--- config.mk ---
export PLATFORM = asap7
export DESIGN_NAME = spi_slave_flat
export DESIGN_NICKNAME = d
export VERILOG_FILES = /design/src/rtl/spi_slave_if.sv /design/src/rtl/spi_slave.sv /design/src/flat_wrapper.sv
export SDC_FILE = /design/constraint.sdc
export NUM_CORES = 1
export LEC_CHECK = 0
export ABC_AREA = 0
export ABC_CLOCK_PERIOD_IN_PS = 530
export BUFFER_PORTS_ARGS = -buffer_cell BUFx4_ASAP7_75t_R
export CAP_MARGIN = 15
export CORE_ASPECT_RATIO = 0.7
export CORE_MARGIN = 1
export CORE_UTILIZATION = 59
export CORNER = WC
export DETAILED_ROUTE_END_ITERATION = 10
export PLACE_DENSITY = 0.85
export RECOVER_POWER = 50
export REMOVE_ABC_BUFFERS = 1
export SLEW_MARGIN = 40
export SYNTH_ARGS = -nofsm -noshare
export SYNTH_HDL_FRONTEND = slang
export SYNTH_SLANG_ARGS = --single-unit
--- constraint.sdc ---
# times in ps, capacitances in fF
create_clock -name clk -period 530 [get_ports clk]
set_clock_uncertainty 15 [all_clocks]
set_input_delay 0 -clock clk [delete_from_list [all_inputs] [get_ports clk]]
set_output_delay 0 -clock clk [all_outputs]
set_load 1 [all_outputs]
--- src/rtl/spi_slave_if.sv ---
`default_nettype none
// ---------------------------------------------------------------------------
// | Module   : spi_slave_if                                                  |
// | Brief    : SPI pins plus the RAM-side frame/readback handshake            |
// | Revision : 1.0  initial release                                          |
// ---------------------------------------------------------------------------
interface spi_slave_if;
  logic       SS_n;
  logic       MOSI;
  logic       MISO;
  logic [9:0] rx_data;
  logic       rx_valid;
  logic [7:0] tx_data;
  logic       tx_valid;

  // Seen from the SPI slave block
  modport slave (
    input  SS_n, MOSI, tx_data, tx_valid,
    output MISO, rx_data, rx_valid
  );

  // Seen from the SPI master / RAM side driving the slave
  modport master (
    output SS_n, MOSI, tx_data, tx_valid,
    input  MISO, rx_data, rx_valid
  );
endinterface
`default_nettype wire

--- src/rtl/spi_slave.sv ---
`default_nettype none
// ---------------------------------------------------------------------------
// | Module   : spi_slave                                                     |
// | Brief    : SPI slave front end for a single-port RAM. Decodes a command  |
// |            bit, shifts a 10-bit word, and for read-data frames returns   |
// |            one RAM byte MSB first on MISO.                               |
// | Revision : 1.0  initial release                                          |
// ---------------------------------------------------------------------------
module spi_slave (
  input  wire         clk,
  input  wire         rst_n,
  spi_slave_if.slave  bus
);

  typedef enum logic [2:0] {
    IDLE      = 3'd0,
    CHK_CMD   = 3'd1,
    WRITE     = 3'd2,
    READ_ADD  = 3'd3,
    READ_DATA = 3'd4
  } state_t;

  state_t     state_q,        state_d;
  logic [3:0] cnt_q,          cnt_d;          // payload bits received, 0..10
  logic [9:0] shift_q,        shift_d;
  logic [9:0] rx_data_q,      rx_data_d;
  logic       rx_valid_q,     rx_valid_d;
  logic       miso_q,         miso_d;
  logic       rd_addr_flag_q, rd_addr_flag_d; // a read address is pending
  logic [7:0] tx_byte_q,      tx_byte_d;      // captured RAM byte, shifts out MSB first
  logic [2:0] ser_cnt_q,      ser_cnt_d;
  logic       frame_done_q,   frame_done_d;   // 10 bits received and published
  logic       ser_active_q,   ser_active_d;   // MISO serialization in progress
  logic       ser_done_q,     ser_done_d;     // readback finished for this frame
  logic       armed_q,        armed_d;        // SS_n seen high since last frame start

  // Next-state and output computation; SS_n high overrides everything
  always_comb begin
    state_d        = state_q;
    cnt_d          = cnt_q;
    shift_d        = shift_q;
    rx_data_d      = rx_data_q;
    rx_valid_d     = 1'b0;
    miso_d         = 1'b0;
    rd_addr_flag_d = rd_addr_flag_q;
    tx_byte_d      = tx_byte_q;
    ser_cnt_d      = ser_cnt_q;
    frame_done_d   = frame_done_q;
    ser_active_d   = ser_active_q;
    ser_done_d     = ser_done_q;
    armed_d        = armed_q;

    if (bus.SS_n) begin
      // Frame boundary: drop any partial work, keep the read-address flag
      state_d      = IDLE;
      cnt_d        = 4'd0;
      shift_d      = 10'd0;
      frame_done_d = 1'b0;
      ser_active_d = 1'b0;
      ser_done_d   = 1'b0;
      ser_cnt_d    = 3'd0;
      armed_d      = 1'b1;
    end else begin
      case (state_q)
        IDLE: begin
          // Only start once SS_n has been seen high (e.g. after reset)
          if (armed_q) begin
            state_d = CHK_CMD;
            armed_d = 1'b0;
            cnt_d   = 4'd0;
            shift_d = 10'd0;
          end
        end

        CHK_CMD: begin
          if (!bus.MOSI)          state_d = WRITE;
          else if (rd_addr_flag_q) state_d = READ_DATA;
          else                     state_d = READ_ADD;
        end

        WRITE, READ_ADD, READ_DATA: begin
          if (cnt_q != 4'd10) begin
            shift_d = {shift_q[8:0], bus.MOSI};
            cnt_d   = cnt_q + 4'd1;
          end else if (!frame_done_q) begin
            // Publish the word exactly once per frame
            frame_done_d = 1'b1;
            rx_valid_d   = 1'b1;
            rx_data_d    = shift_q;
            if (state_q == READ_ADD) rd_addr_flag_d = 1'b1;
          end else if (state_q == READ_DATA) begin
            if (ser_active_q) begin
              miso_d    = tx_byte_q[7];
              tx_byte_d = {tx_byte_q[6:0], 1'b0};
              ser_cnt_d = ser_cnt_q + 3'd1;
              if (ser_cnt_q == 3'd7) begin
                // Last bit launched: the pending read is now consumed
                ser_active_d   = 1'b0;
                ser_done_d     = 1'b1;
                rd_addr_flag_d = 1'b0;
              end
            end else if (!ser_done_q && bus.tx_valid) begin
              tx_byte_d    = bus.tx_data;
              ser_active_d = 1'b1;
              ser_cnt_d    = 3'd0;
            end
          end
        end

        default: state_d = IDLE;
      endcase
    end
  end

  // State and datapath registers with asynchronous active-low reset
  always_ff @(posedge clk or negedge rst_n) begin
    if (!rst_n) begin
      state_q        <= IDLE;
      cnt_q          <= 4'd0;
      shift_q        <= 10'd0;
      rx_data_q      <= 10'd0;
      rx_valid_q     <= 1'b0;
      miso_q         <= 1'b0;
      rd_addr_flag_q <= 1'b0;
      tx_byte_q      <= 8'd0;
      ser_cnt_q      <= 3'd0;
      frame_done_q   <= 1'b0;
      ser_active_q   <= 1'b0;
      ser_done_q     <= 1'b0;
      armed_q        <= 1'b0;
    end else begin
      state_q        <= state_d;
      cnt_q          <= cnt_d;
      shift_q        <= shift_d;
      rx_data_q      <= rx_data_d;
      rx_valid_q     <= rx_valid_d;
      miso_q         <= miso_d;
      rd_addr_flag_q <= rd_addr_flag_d;
      tx_byte_q      <= tx_byte_d;
      ser_cnt_q      <= ser_cnt_d;
      frame_done_q   <= frame_done_d;
      ser_active_q   <= ser_active_d;
      ser_done_q     <= ser_done_d;
      armed_q        <= armed_d;
    end
  end

  assign bus.MISO     = miso_q;
  assign bus.rx_data  = rx_data_q;
  assign bus.rx_valid = rx_valid_q;

endmodule
`default_nettype wire

--- src/flat_wrapper.sv ---
// flat-port wrapper written by rule: the top's interface ports become plain ports
module spi_slave_flat 
  (clk, rst_n, bus_SS_n, bus_MOSI, bus_tx_data, bus_tx_valid, bus_MISO, bus_rx_data, bus_rx_valid);
  spi_slave_if bus_i ();
  input  wire clk;
  input  wire rst_n;
  input wire logic [$bits(bus_i.SS_n)-1:0] bus_SS_n;
  input wire logic [$bits(bus_i.MOSI)-1:0] bus_MOSI;
  input wire logic [$bits(bus_i.tx_data)-1:0] bus_tx_data;
  input wire logic [$bits(bus_i.tx_valid)-1:0] bus_tx_valid;
  output wire logic [$bits(bus_i.MISO)-1:0] bus_MISO;
  output wire logic [$bits(bus_i.rx_data)-1:0] bus_rx_data;
  output wire logic [$bits(bus_i.rx_valid)-1:0] bus_rx_valid;
  assign bus_i.SS_n = bus_SS_n;
  assign bus_i.MOSI = bus_MOSI;
  assign bus_i.tx_data = bus_tx_data;
  assign bus_i.tx_valid = bus_tx_valid;
  assign bus_MISO = bus_i.MISO;
  assign bus_rx_data = bus_i.rx_data;
  assign bus_rx_valid = bus_i.rx_valid;
  spi_slave u_core (.clk(clk), .rst_n(rst_n), .bus(bus_i));
endmodule
# Word level (Yosys, flattened, before mapping)
# Cells that the tools add are included.
# Widths: inputs -> output; s select.
[classes]
n_addsub = 2
n_reduce_logical = 23
bitwise_logic = 3
n_mux = 57
eq_ne = 13
[op_table]
columns = ["op", "count"]
rows = [
  ["$mux 1", 35],
  ["$mux 3", 11],
  ["$mux 10", 3],
  ["$pmux 10 s2", 1],
  ["$mux 8", 2],
  ["$reduce_bool 2->1", 8],
  ["$mux 4", 3],
  ["$reduce_and 6->1", 2],
  ["$ne 2x2->1 const B", 5],
  ["$pmux 3 s3", 1],
  ["$pmux 4 s2", 1],
  ["$reduce_and 4->1", 2],
  ["$reduce_and 7->1", 1],
  ["$eq 3x2->1 const B", 2],
  ["$eq 3x3->1 const B", 2],
  ["$ne 3x2->1 const B", 2],
  ["$reduce_bool 3->1", 2],
  ["$reduce_and 5->1", 1],
  ["$add 4x1->4 const B", 1],
  ["$ne 4x4->1 const B", 1],
  ["$reduce_and 2->1", 2],
  ["$add 3x1->3 const B", 1],
  ["$eq 3x1->1 const B", 1],
  ["$logic_not 3->1", 1],
  ["other kinds (5)", 7],
]
[totals]
word_cells = 111
register_bits = 45
out_inout_bits = 12
input_bits = 13

# Longest topological paths before layout
# Gate-level depths: netlist (run 1).
[logic_depth]
depth_word = 9
mapped_depth = 8

# Least setup slack after synthesis (run 1)
# OpenSTA, ideal clock, no wires.
[synth_path]
kind = "flip-flop to flip-flop"
from = "register u_core.cnt_q[0]"
to = "register u_core.ser_active_q"
setup_ps = 33.0
path_stages_with_launch = 9
setup_slack_ps = 81.1
path_buffers = 3
t_required_ps = 482.0
arrival_time_ps = 401.0
cell_sequence = "DFFASRHQNx1 -> INVx3 -> OR4x1 -> BUFx6f -> OR4x1 -> BUFx6f -> INVx1 -> AO32x1 -> BUFx3"
[synth_between]
elab_chain_cells = 3
[synth_rtl]
columns = ["element", "line", "rtl"]
rows = [
  ["start, declared", "spi_slave.sv:24", "logic [3:0] cnt_q, cnt_d;"],
  ["start signal, assigned", "spi_slave.sv:133", "cnt_q <= cnt_d;"],
  ["$ne 4x4->1", "spi_slave.sv:82", "if (cnt_q != 4'd10) begin"],
  ["$ne 2x2->1 (no line)", "--", ""],
  ["$reduce_and 4->1 (no line)", "--", ""],
  ["end signal, assigned", "spi_slave.sv:142", "ser_active_q <= ser_active_d;"],
  ["end, declared", "spi_slave.sv:33", "logic ser_active_q, ser_active_d;"],
]
# Every way passes these cells.
# A chain may end at the register's enable or synchronous reset.

# Final worst setup path (run 1)
[layout_path]
from = "register u_core.state_q[2]"
to = "register u_core.tx_byte_q[0]"
[layout_between]
elab_chain_cells = 3
word_cells_on_any_way = 5
classes_between = "3 x eq/ne; 2 x reduce/logical"
[layout_rtl]
columns = ["element", "line", "rtl"]
rows = [
  ["start, declared", "spi_slave.sv:23", "state_t state_q, state_d;"],
  ["start signal, assigned", "spi_slave.sv:132", "state_q <= state_d;"],
  ["$eq 3x2->1 / $eq 3x3->1 (equally long branches)", "spi_slave.sv:64, spi_slave.sv:91", ""],
  ["$reduce_or 3->1", "spi_slave.sv:64", "case (state_q)"],
  ["$reduce_and 6->1 (no line) (*)", "--", ""],
  ["end signal, assigned", "spi_slave.sv:139", "tx_byte_q <= tx_byte_d;"],
  ["end, declared", "spi_slave.sv:30", "logic [7:0] tx_byte_q, tx_byte_d;"],
]
# Every way passes the cells marked *; elsewhere a longest branch is shown, timed or not.

==> qor.yml, run 1 <==
status: "finished clean"
grt_pass1_wl_um: 958
r2r_cells: 6
finalHoldViolations: 0
ys_types: 29
diodes: 0
worstSetupEndpointType: "flip-flop"
portBuffers: 24
hold_class: "in -> reg"
grt_overflow: 0
cts.sinks: 45
leakage_nw: 416
critPathKind: "reg -> reg"
drc: 0
num_io_pins: 25
setup_viol: 0
cts.htree.levels: 2
first_global_vias: 2232
cp-endpoint: "u_core.tx_byte_q[0]"
worst_pin_slew_ps: 300
max_freq_ghz: 2.10
slowest_delay_ps: 149
critPathArrivalTime_ps: 550
drt_first_pass_iters: 2
place.gp.congestion: 0.517
grt_usage_pct: 7.84
dieArea_um2: 92.4
drtAntennaViolNets: 0
final_cell_mix: "DFFASRHQNx1 (45), TIEHIx1 (45), BUFx2 (42)"
clk_latency_ps: 83
ys_ff_latch: 45
cap_violations: 0
drt-total-wl_um: 560
cp-start-kind: "flip-flop"
avgSynthCellArea_um2: 0.142
power_density_nw_per_um2: 3010
r2r_end: "u_core.tx_byte_q[0]"
die_h_um: 8.35
post-route-min-period_ps: 476
synth_cells: 239
final.setup.worst_slack_ps: 54.3
crit_slowest_cell: "DFFASRHQNx1"
cp.depth: 6
slew_viol_final: 0
via_count: 2438
fp-row-count: 23
layout-drive-gt1-share_pct: 32.6
critPathTopFamily: "simple AND/OR/NAND/NOR gates"
startpoint: "u_core.state_q[2]"
peakVddDrop_v: 0.00163
cts_tree: "done"
relSlewSlack_pct: 6.36
seq_area_frac_synth_pct: 50.2
cts_buffer_depth: 2
cp.required_ps: 604
layout.nets: 346
yosysWarnings: 1
cts.clk_slew.worst_paths_ps: 62
path_buf_inv: 2
cts_buffers: 5
grt_start_max_net_pins: 46
crit_path_cell_trace: "OR3x1 -> OR4x1 -> BUFx2 -> AO21x1 -> OA21x2 -> BUFx2"
critPathMaxFanout: 15
fin_crit_sh_pct: 89.8
die_w_um: 11.1
hold_path.startpoint: "bus_SS_n"
core_area_um2: 56.0
dp_slack_ps: 71.7
via_per_inst: 6.42
rsz0062_at_grt: "no"
root_buffer: "BUFx2"
drt_iter0_drc: 57
wl_per_cell_um: 1.47
timing.rr.start: "u_core.state_q[2]"
hpwl_um: 370
synth.cell_area_um2: 34.0
initial_core_util_pct: 60.6
setup_tns_ps: 0
worst_path_most_repeated_cell: "BUFx2"
syn_to_final_growth_pct: 21.5
worst-r2r-setup-slack_ps: 54
==> synthesized netlist by cell type (all sizes together) <==
master      n  area (um^2)
OA21       19         1.94
BUF        18         1.74
OR4         7        0.729
AND2        4        0.350
AO22        1        0.131
NOR2       11        0.962
AO21       27         2.36
NAND2      26         2.27
OA211      12         1.40
OAI22       4        0.583
AND4        1        0.102
OR2         1        0.117
DFFASRHQN  45         17.1
OAI21       1        0.117
AND3        4        0.350
TIEHI       1       0.0437
OR5         1        0.131
AOI211      1        0.175
OR3         6        0.525
AO32        4        0.467
AO221       1        0.160
INV        40         1.78
AOI21       4        0.467
==> cell families after synthesis <==
family / count (synthesis) / share of synthesized area (%)
compound gates: 74 / 23.0
flops: 45 / 50.2
other cells: 1 / 0.129
simple gates: 61 / 16.3
buf+inv: 58 / 10.3
==> layout make-up <==
cell class	count	area, um^2
sequential	45	17.1
fill	279	14.7
multi-input combinational	135	13.3
timing repair buffer	61	5.16
tie	45	1.97
inverter	40	1.78
tap	46	1.34
clock buffer	6	0.437
clock inverter	2	0.175
==> layer usage <==
layer	track usage (%)	part of all wire (%)	wire length [um]	vias up
M4	2.30	11	63	23
M6	0	0	0	0
M3	14.8	48	271	169
M5	2.83	3.9	22	0
M1	-	-	-	931
M2	18.7	36	203	1315
M7	0	0	0	-
==> registers in the layout, indices dropped and copies added (netlist names), 3 cells and up <==
signal,flops
u_core.bus.rx_data,10
u_core.cnt_q,4
u_core.ser_cnt_q,3
u_core.shift_q,10
u_core.state_q,3
u_core.tx_byte_q,8
==> where the power goes <==
group,internal [mW],switching [mW],leakage [nW]
combinational,0.0129,0.0166,308
sequential,0.0556,0.00236,99.1
clock,0.0108,0.0254,8.49
==> stage by stage <==
stage / hold slack [ps] / instance area [um^2] / power (mW) / utilization [%] / cells
floorplan: -43.2 / 34.1 / 0.0780 / - / 265
global placement: 25.3 / 38.4 / 0.0861 / 68.5 / 341
detailed placement: 26.0 / 38.4 / 0.0863 / 68.5 / 341
CTS: 4.37 / 41.3 / 0.124 / 73.8 / 380
global route: 3.81 / 41.3 / 0.129 / 73.7 / 380
finish: 7.39 / 41.3 / 0.124 / 73.7 / 380
==> what timing repair did <==
action,4_1_cts,5_1_grt
setup buffers,0,0
hold endpoints to repair,63,0
hold buffers,31,0
==> tightest hold or removal path: cells and delay by family <==
kind / cells / cell delay [ps]
AO/OA/AOI/OAI: 1 / 19
buffers and inverters: 4 / 118
==> how the worst min path moves through the flow <==
stage	slack [ps]	depth (start not counted)	endpoint
2_1_floorplan	-43	0	u_core.armed_q
3_3_place_gp	25	2	u_core.frame_done_q
3_5_place_dp	26	2	u_core.frame_done_q
4_1_cts	4	5	u_core.ser_cnt_q[1]
5_1_grt	4	5	u_core.ser_done_q
6_report	7	5	u_core.ser_done_q
Note: power is estimated with default switching activity, not from simulation.
==> inputs of run 2 (changes only) <==
--- a/config.mk
+++ b/config.mk
@@ -14,9 +14,9 @@
 export CORE_UTILIZATION = 59
 export CORNER = WC
 export DETAILED_ROUTE_END_ITERATION = 10
+export HOLD_SLACK_MARGIN = 6.0
 export PLACE_DENSITY = 0.85
 export RECOVER_POWER = 50
-export REMOVE_ABC_BUFFERS = 1
 export SLEW_MARGIN = 40
 export SYNTH_ARGS = -nofsm -noshare
 export SYNTH_HDL_FRONTEND = slang
==> run 2 against run 1 <==
Against the previous run: combinational power about the same; highest routed layer unchanged; critical path type unchanged; via count down 2.1%; first-iteration DRC count down 3.5%; total power grew 2.3%; sequential power barely moved; sequential share of layout area fell by 0.36 points.
==> qor.yml, run 2 (synthesis results as in run 1) <==
p_int_mw: 0.0797  # was 0.0793 mW
power_density_nw_per_um2: 3050  # was 3010 nW/um^2
post-cts-setup-buffer-count: 0  # unchanged
core_area_um2: 56.0  # unchanged
worst-r2r-setup-slack_ps: 53  # was 54 ps
finalHoldViolations: 0  # unchanged
slowest_delay_ps: 125  # was 149 ps
drtAntennaViolNets: 0  # unchanged
die_h_um: 8.35  # unchanged
critPathArrivalTime_ps: 522  # was 550 ps
worst_path_most_repeated_cell: "AO21x1"  # was BUFx2
m3_length_um: 256  # was 271 um
drt-total-wl_um: 542  # was 560 um
first_global_vias: 2171  # was 2232
grt_start_max_net_pins: 46  # unchanged
final_cell_mix: "BUFx2 (45), DFFASRHQNx1 (45), TIEHIx1 (45)"  # was DFFASRHQNx1 (45), TIEHIx1 (45), BUFx2 (42)
worst_pin_slew_ps: 284  # was 300 ps
peakVddDrop_v: 0.00173  # was 0.00163 V
syn_to_final_growth_pct: 22.6  # was 21.5%
clk_latency_ps: 86  # was 83 ps
diodes: 0  # unchanged
via_count: 2386  # was 2438
place.gp.congestion: 0.519  # was 0.517
worstSetupEndpointType: "flip-flop"  # unchanged
root_buffer: "BUFx2"  # unchanged
drt_iter0_drc: 55  # was 57
die_w_um: 11.1  # unchanged
crit_path_cell_trace: "INVx3 -> OR4x1 -> AO21x1 -> NOR2x1 -> AO21x1"  # was OR3x1 -> OR4x1 -> BUFx2 -> AO21x1 -> OA21x2 -> BUFx2
cts.clk_slew.worst_paths_ps: 70  # was 62 ps
slew_viol_final: 0  # unchanged
fin_crit_sh_pct: 90.1  # was 89.8%
swShare_pct: 36.9  # was 35.7%
pwr-share-seq_pct: 45.7  # was 46.8%
status: "finished clean"  # unchanged
wl_per_cell_um: 1.41  # was 1.47 um
cts_buffers: 5  # unchanged
max_freq_ghz: 2.10  # about the same
cp-start-kind: "flip-flop"  # unchanged
fp-row-count: 23  # unchanged
initial_core_util_pct: 60.6  # unchanged
setup_tns_ps: 0  # unchanged
postCtsHoldBufs: 33  # was 31
layout-drive-gt1-share_pct: 33.4  # was 32.6%
p_switching_mw: 0.0468  # was 0.0443 mW
critPathMaxFanout: 14  # was 15
wl_m4_um: 55  # was 63 um
hpwl_um: 381  # was 370 um
critPathKind: "reg -> reg"  # unchanged
wl_m2_um: 213  # was 203 um
path_buf_inv: 1  # was 2
cts_buffer_depth: 2  # unchanged
rsz0062_at_grt: "no"  # unchanged
via_per_inst: 6.21  # was 6.42
dieArea_um2: 92.4  # unchanged
num_io_pins: 25  # unchanged
critPathTopFamily: "simple AND/OR/NAND/NOR gates"  # unchanged
cts.htree.levels: 2  # unchanged
crit_slowest_cell: "DFFASRHQNx1"  # unchanged
grt_pass1_wl_um: 943  # was 958 um
drc: 0  # unchanged
relSlewSlack_pct: 11.2  # was 6.36%
setup_viol: 0  # unchanged
combPwrFrac_pct: 23.6  # was 24.0%
layout.nets: 350  # was 346
grt_overflow: 0  # unchanged
hold_class: "in -> reg"  # unchanged
portBuffers: 24  # unchanged
cp.required_ps: 575  # was 604 ps
cts_tree: "done"  # unchanged
leakage_nw: 422  # was 416 nW
hold_ws_ps: 10.4  # was 7.39 ps
grt_usage_pct: 7.83  # was 7.84%
power_frac_clock_pct: 30.7  # was 29.2%
post-route-min-period_ps: 477  # was 476 ps
drt_first_pass_iters: 2  # unchanged
cts.sinks: 45  # unchanged
cap_violations: 0  # unchanged
[run 2: changes by cell type in the layout (fill, tap and decap cells not counted)]
cell,delta
INVx3,-1
INVx6,+2
INVx4,+1
INVx5,-1
BUFx2,+3
[run 2: power groups by stage]
stage	clock, mW	combinational (mW)	sequential, mW
6_report	0.0389	0.0299	0.0580
5_1_grt	0.0415	0.0318	0.0583
4_1_cts	0.0396	0.0298	0.0580
3_5_place_dp	0	0.0267	0.0598
3_3_place_gp	0	0.0263	0.0597
2_1_floorplan	0	0.0217	0.0593
[run 2: cell type report]
class | count | area [um^2]
multi-input cells | 135 | 13.3
clock buffers | 5 | 0.365
fillers | 271 | 14.4
well taps | 46 | 1.34
clock inverters | 3 | 0.321
flip-flops and latches | 45 | 17.1
tie cells | 45 | 1.97
repair buffers | 65 | 5.45
inverters | 40 | 1.78
[run 2: tightest hold or removal path, stage by stage]
cell and delay, ps:
BUFx2 23, BUFx4 37, BUFx2 28, AO21x1 28, OA21x2 34
[run 2: per-stage QoR]
stage	util [%]	worst slack (ps)	instances	total power, mW	cell area [um^2]
after floorplan	-	81.1	283	0.0809	35.9
after global placement	68.5	71.9	341	0.0860	38.4
after detailed placement	68.5	62.5	341	0.0865	38.4
after CTS	74.2	50.6	382	0.127	41.6
after global routing	74.3	32.7	384	0.132	41.6
final	74.3	52.7	384	0.127	41.6
[run 2: final timing paths]
check                      depth (start not counted)                     to         startpoint
hold reg to reg                                    2  u_core.bus.rx_data[5]  u_core.shift_q[5]
hold / removal                                     5    u_core.tx_byte_q[3]     bus_tx_data[3]
min in group asynchronous                          6  u_core.bus.rx_data[2]              rst_n
setup / recovery                                   5      u_core.shift_q[3]    u_core.cnt_q[0]
max in group asynchronous                          6        u_core.cnt_q[1]              rst_n
setup reg to reg                                   5      u_core.shift_q[3]    u_core.cnt_q[0]
[run 2: per-layer routing]
layer,up-vias,part of all wire (%),track usage [%]
M1,939,-,-
M2,1289,39,18.8
M3,138,47,14.9
M4,20,10,2.08
M5,0,3.1,2.78
M6,0,0,0
M7,-,0,0
==> inputs of run 3 (changes only) <==
--- a/config.mk
+++ b/config.mk
@@ -6,13 +6,14 @@
 export NUM_CORES = 1
 export LEC_CHECK = 0
 export ABC_AREA = 0
-export ABC_CLOCK_PERIOD_IN_PS = 530
+export ABC_CLOCK_PERIOD_IN_PS = 490
 export BUFFER_PORTS_ARGS = -buffer_cell BUFx4_ASAP7_75t_R
 export CAP_MARGIN = 15
 export CORE_ASPECT_RATIO = 0.7
 export CORE_MARGIN = 1
 export CORE_UTILIZATION = 59
 export CORNER = WC
+export CTS_CLUSTER_DIAMETER = 5
 export DETAILED_ROUTE_END_ITERATION = 10
 export HOLD_SLACK_MARGIN = 6.0
 export PLACE_DENSITY = 0.85
==> constraint.sdc (replaced) <==
# times in ps, capacitances in fF
create_clock -name clk -period 490 [get_ports clk]
set_clock_uncertainty 15 [all_clocks]
set_input_delay 0 -clock clk [delete_from_list [all_inputs] [get_ports clk]]
set_output_delay 0 -clock clk [all_outputs]
set_load 1 [all_outputs]
==> run 3 against run 2 <==
Against the previous run: sequential share of layout area down 0.23 points; first-iteration DRC count up 27%; count of clock-buffer cells in the layout up 1; setup slack worse by 32 ps; largest power group unchanged.
==> qor.yml, run 3 (synthesis results as in run 1) <==
fp-row-count: 23  # unchanged
setup_tns_ps: 0  # unchanged
via_per_inst: 6.14  # was 6.21
core_area_um2: 56.0  # unchanged
root_buffer: "BUFx2"  # unchanged
max_freq_ghz: 2.13  # was 2.10 GHz
die_h_um: 8.35  # unchanged
layout-drive-gt1-share_pct: 33.7  # was 33.4%
first_global_vias: 2189  # was 2171
grt_start_max_net_pins: 46  # unchanged
leakage_nw: 428  # was 422 nW
r2r_end: "u_core.shift_q[5]"  # was u_core.shift_q[3]
worstSetupEndpointType: "flip-flop"  # unchanged
setup_viol: 0  # unchanged
cp.required_ps: 559  # was 575 ps
post-route-min-period_ps: 470  # was 477 ps
worst-r2r-setup-slack_ps: 20  # was 53 ps
n_fill_cell: 284  # was 271
finalHoldViolations: 0  # unchanged
num_io_pins: 25  # unchanged
cts.sinks: 45  # unchanged
power_density_nw_per_um2: 3430  # was 3050 nW/um^2
wl_m4_um: 55  # unchanged
finish.utilization_pct: 74.7  # was 74.3%
worstHoldEndpoint: "u_core.tx_byte_q[4]"  # was u_core.tx_byte_q[3]
drt_iter0_drc: 70  # was 55
critPathMaxFanout: 9  # was 14
cts_tree: "done"  # unchanged
cap_violations: 0  # unchanged
r2r_cells: 6  # was 5
diodes: 0  # unchanged
grt_overflow: 0  # unchanged
relSlewSlack_pct: 8.94  # was 11.2%
status: "finished clean"  # unchanged
rsz0062_at_grt: "no"  # unchanged
layout.nets: 350  # unchanged
hpwl_um: 372  # was 381 um
syn_to_final_growth_pct: 23.3  # was 22.6%
fin_crit_sh_pct: 95.9  # was 90.1%
drt-total-wl_um: 540  # was 542 um
wl_per_cell_um: 1.41  # about the same
slew_viol_final: 0  # unchanged
portBuffers: 24  # unchanged
critPathKind: "reg -> reg"  # unchanged
grt_pass1_wl_um: 923  # was 943 um
clk_latency_ps: 86  # about the same
hold_class: "in -> reg"  # unchanged
worst_pin_slew_ps: 291  # was 284 ps
cts.htree.levels: 2  # unchanged
via_count: 2359  # was 2386
place.gp.congestion: 0.511  # was 0.519
hold_depth: 5  # unchanged
final_cell_mix: "DFFASRHQNx1 (45), TIEHIx1 (45), BUFx2 (43)"  # was BUFx2 (45), DFFASRHQNx1 (45), TIEHIx1 (45)
drc: 0  # unchanged
peakVddDrop_v: 0.00181  # was 0.00173 V
timing.rr.start: "u_core.cnt_q[0]"  # unchanged
critPathArrivalTime_ps: 539  # was 522 ps
dieArea_um2: 92.4  # unchanged
routed.top_layer: "M5"  # unchanged
wl_m2_um: 207  # was 213 um
m3_length_um: 258  # was 256 um
drtAntennaViolNets: 0  # unchanged
cp-start-kind: "flip-flop"  # unchanged
grt_usage_pct: 7.63  # was 7.83%
die_w_um: 11.1  # unchanged
hold_path.startpoint: "bus_tx_data[4]"  # was bus_tx_data[3]
initial_core_util_pct: 60.6  # unchanged
cts.clk_slew.worst_paths_ps: 67  # was 70 ps
cts_buffers: 5  # unchanged
drt_first_pass_iters: 4  # was 2
cts_buffer_depth: 2  # unchanged
[run 3: final cells by class]
cell class                 instances  area (um^2)  area share, %
sequential                        45         17.1           40.8
multi-input combinational        135         13.4           32.0
clock buffer                       6        0.569           1.36
tap                               46         1.34           3.20
inverter                          40         1.78           4.25
clock inverter                     2        0.204          0.488
tie                               45         1.97           4.70
timing repair buffer              65         5.54           13.2
[run 3: power by group]
part	switching (mW)	total (mW)	leakage (nW)	internal, mW
Sequential	0.00248	0.0627	99.1	0.0602
Clock	0.0294	0.0466	12.5	0.0172
Combinational	0.0182	0.0341	317	0.0155
[run 3: worst max path at each step]
stage                          from                   to  slack, ps  cells after the start
floorplan           u_core.cnt_q[0]  u_core.ser_active_q         41                      8
global placement    u_core.cnt_q[0]    u_core.shift_q[6]         37                      5
detailed placement  u_core.cnt_q[0]    u_core.shift_q[1]         29                      5
CTS                 u_core.cnt_q[0]    u_core.shift_q[0]         13                      5
global route        u_core.cnt_q[0]      u_core.cnt_q[1]         10                      6
finish              u_core.cnt_q[0]    u_core.shift_q[5]         20                      6
[run 3: layer usage]
metal | vias to the layer above | global-route usage, %
M6 | 0 | 0
M7 | - | 0
M3 | 125 | 14.5
M5 | 0 | 2.59
M1 | 939 | -
M2 | 1276 | 18.0
M4 | 19 | 2.39
[run 3: timing repair]
item / in CTS / in global routing
hold endpoints to repair: 64 / 0
hold buffers: 33 / 0
endpoints found under the setup margin: 0 / 3
setup buffers: 0 / 0
[run 3: per-stage QoR]
| stage | setup WS, ps | cells | power [mW] | cell area (um^2) | hold WS (ps) |
|---|---|---|---|---|---|
| after CTS | 13.4 | 384 | 0.143 | 41.9 | 12.2 |
| final | 20.3 | 384 | 0.143 | 41.9 | 14.2 |
| after detailed placement | 29.2 | 343 | 0.0945 | 38.6 | 25.6 |
| after global routing | 10.1 | 384 | 0.149 | 41.9 | 7.07 |
| after floorplan | 41.1 | 283 | 0.0875 | 35.9 | -43.2 |
| after global placement | 37.4 | 343 | 0.0942 | 38.6 | 24.4 |
[run 3: critical path, cell delays in order, from the launching register on]
cell	delay, ps
DFFASRHQNx1	127
INVx3	26
OR4x1	75
AO32x1	91
BUFx6f	50
OA211x2	49
AO21x1	34
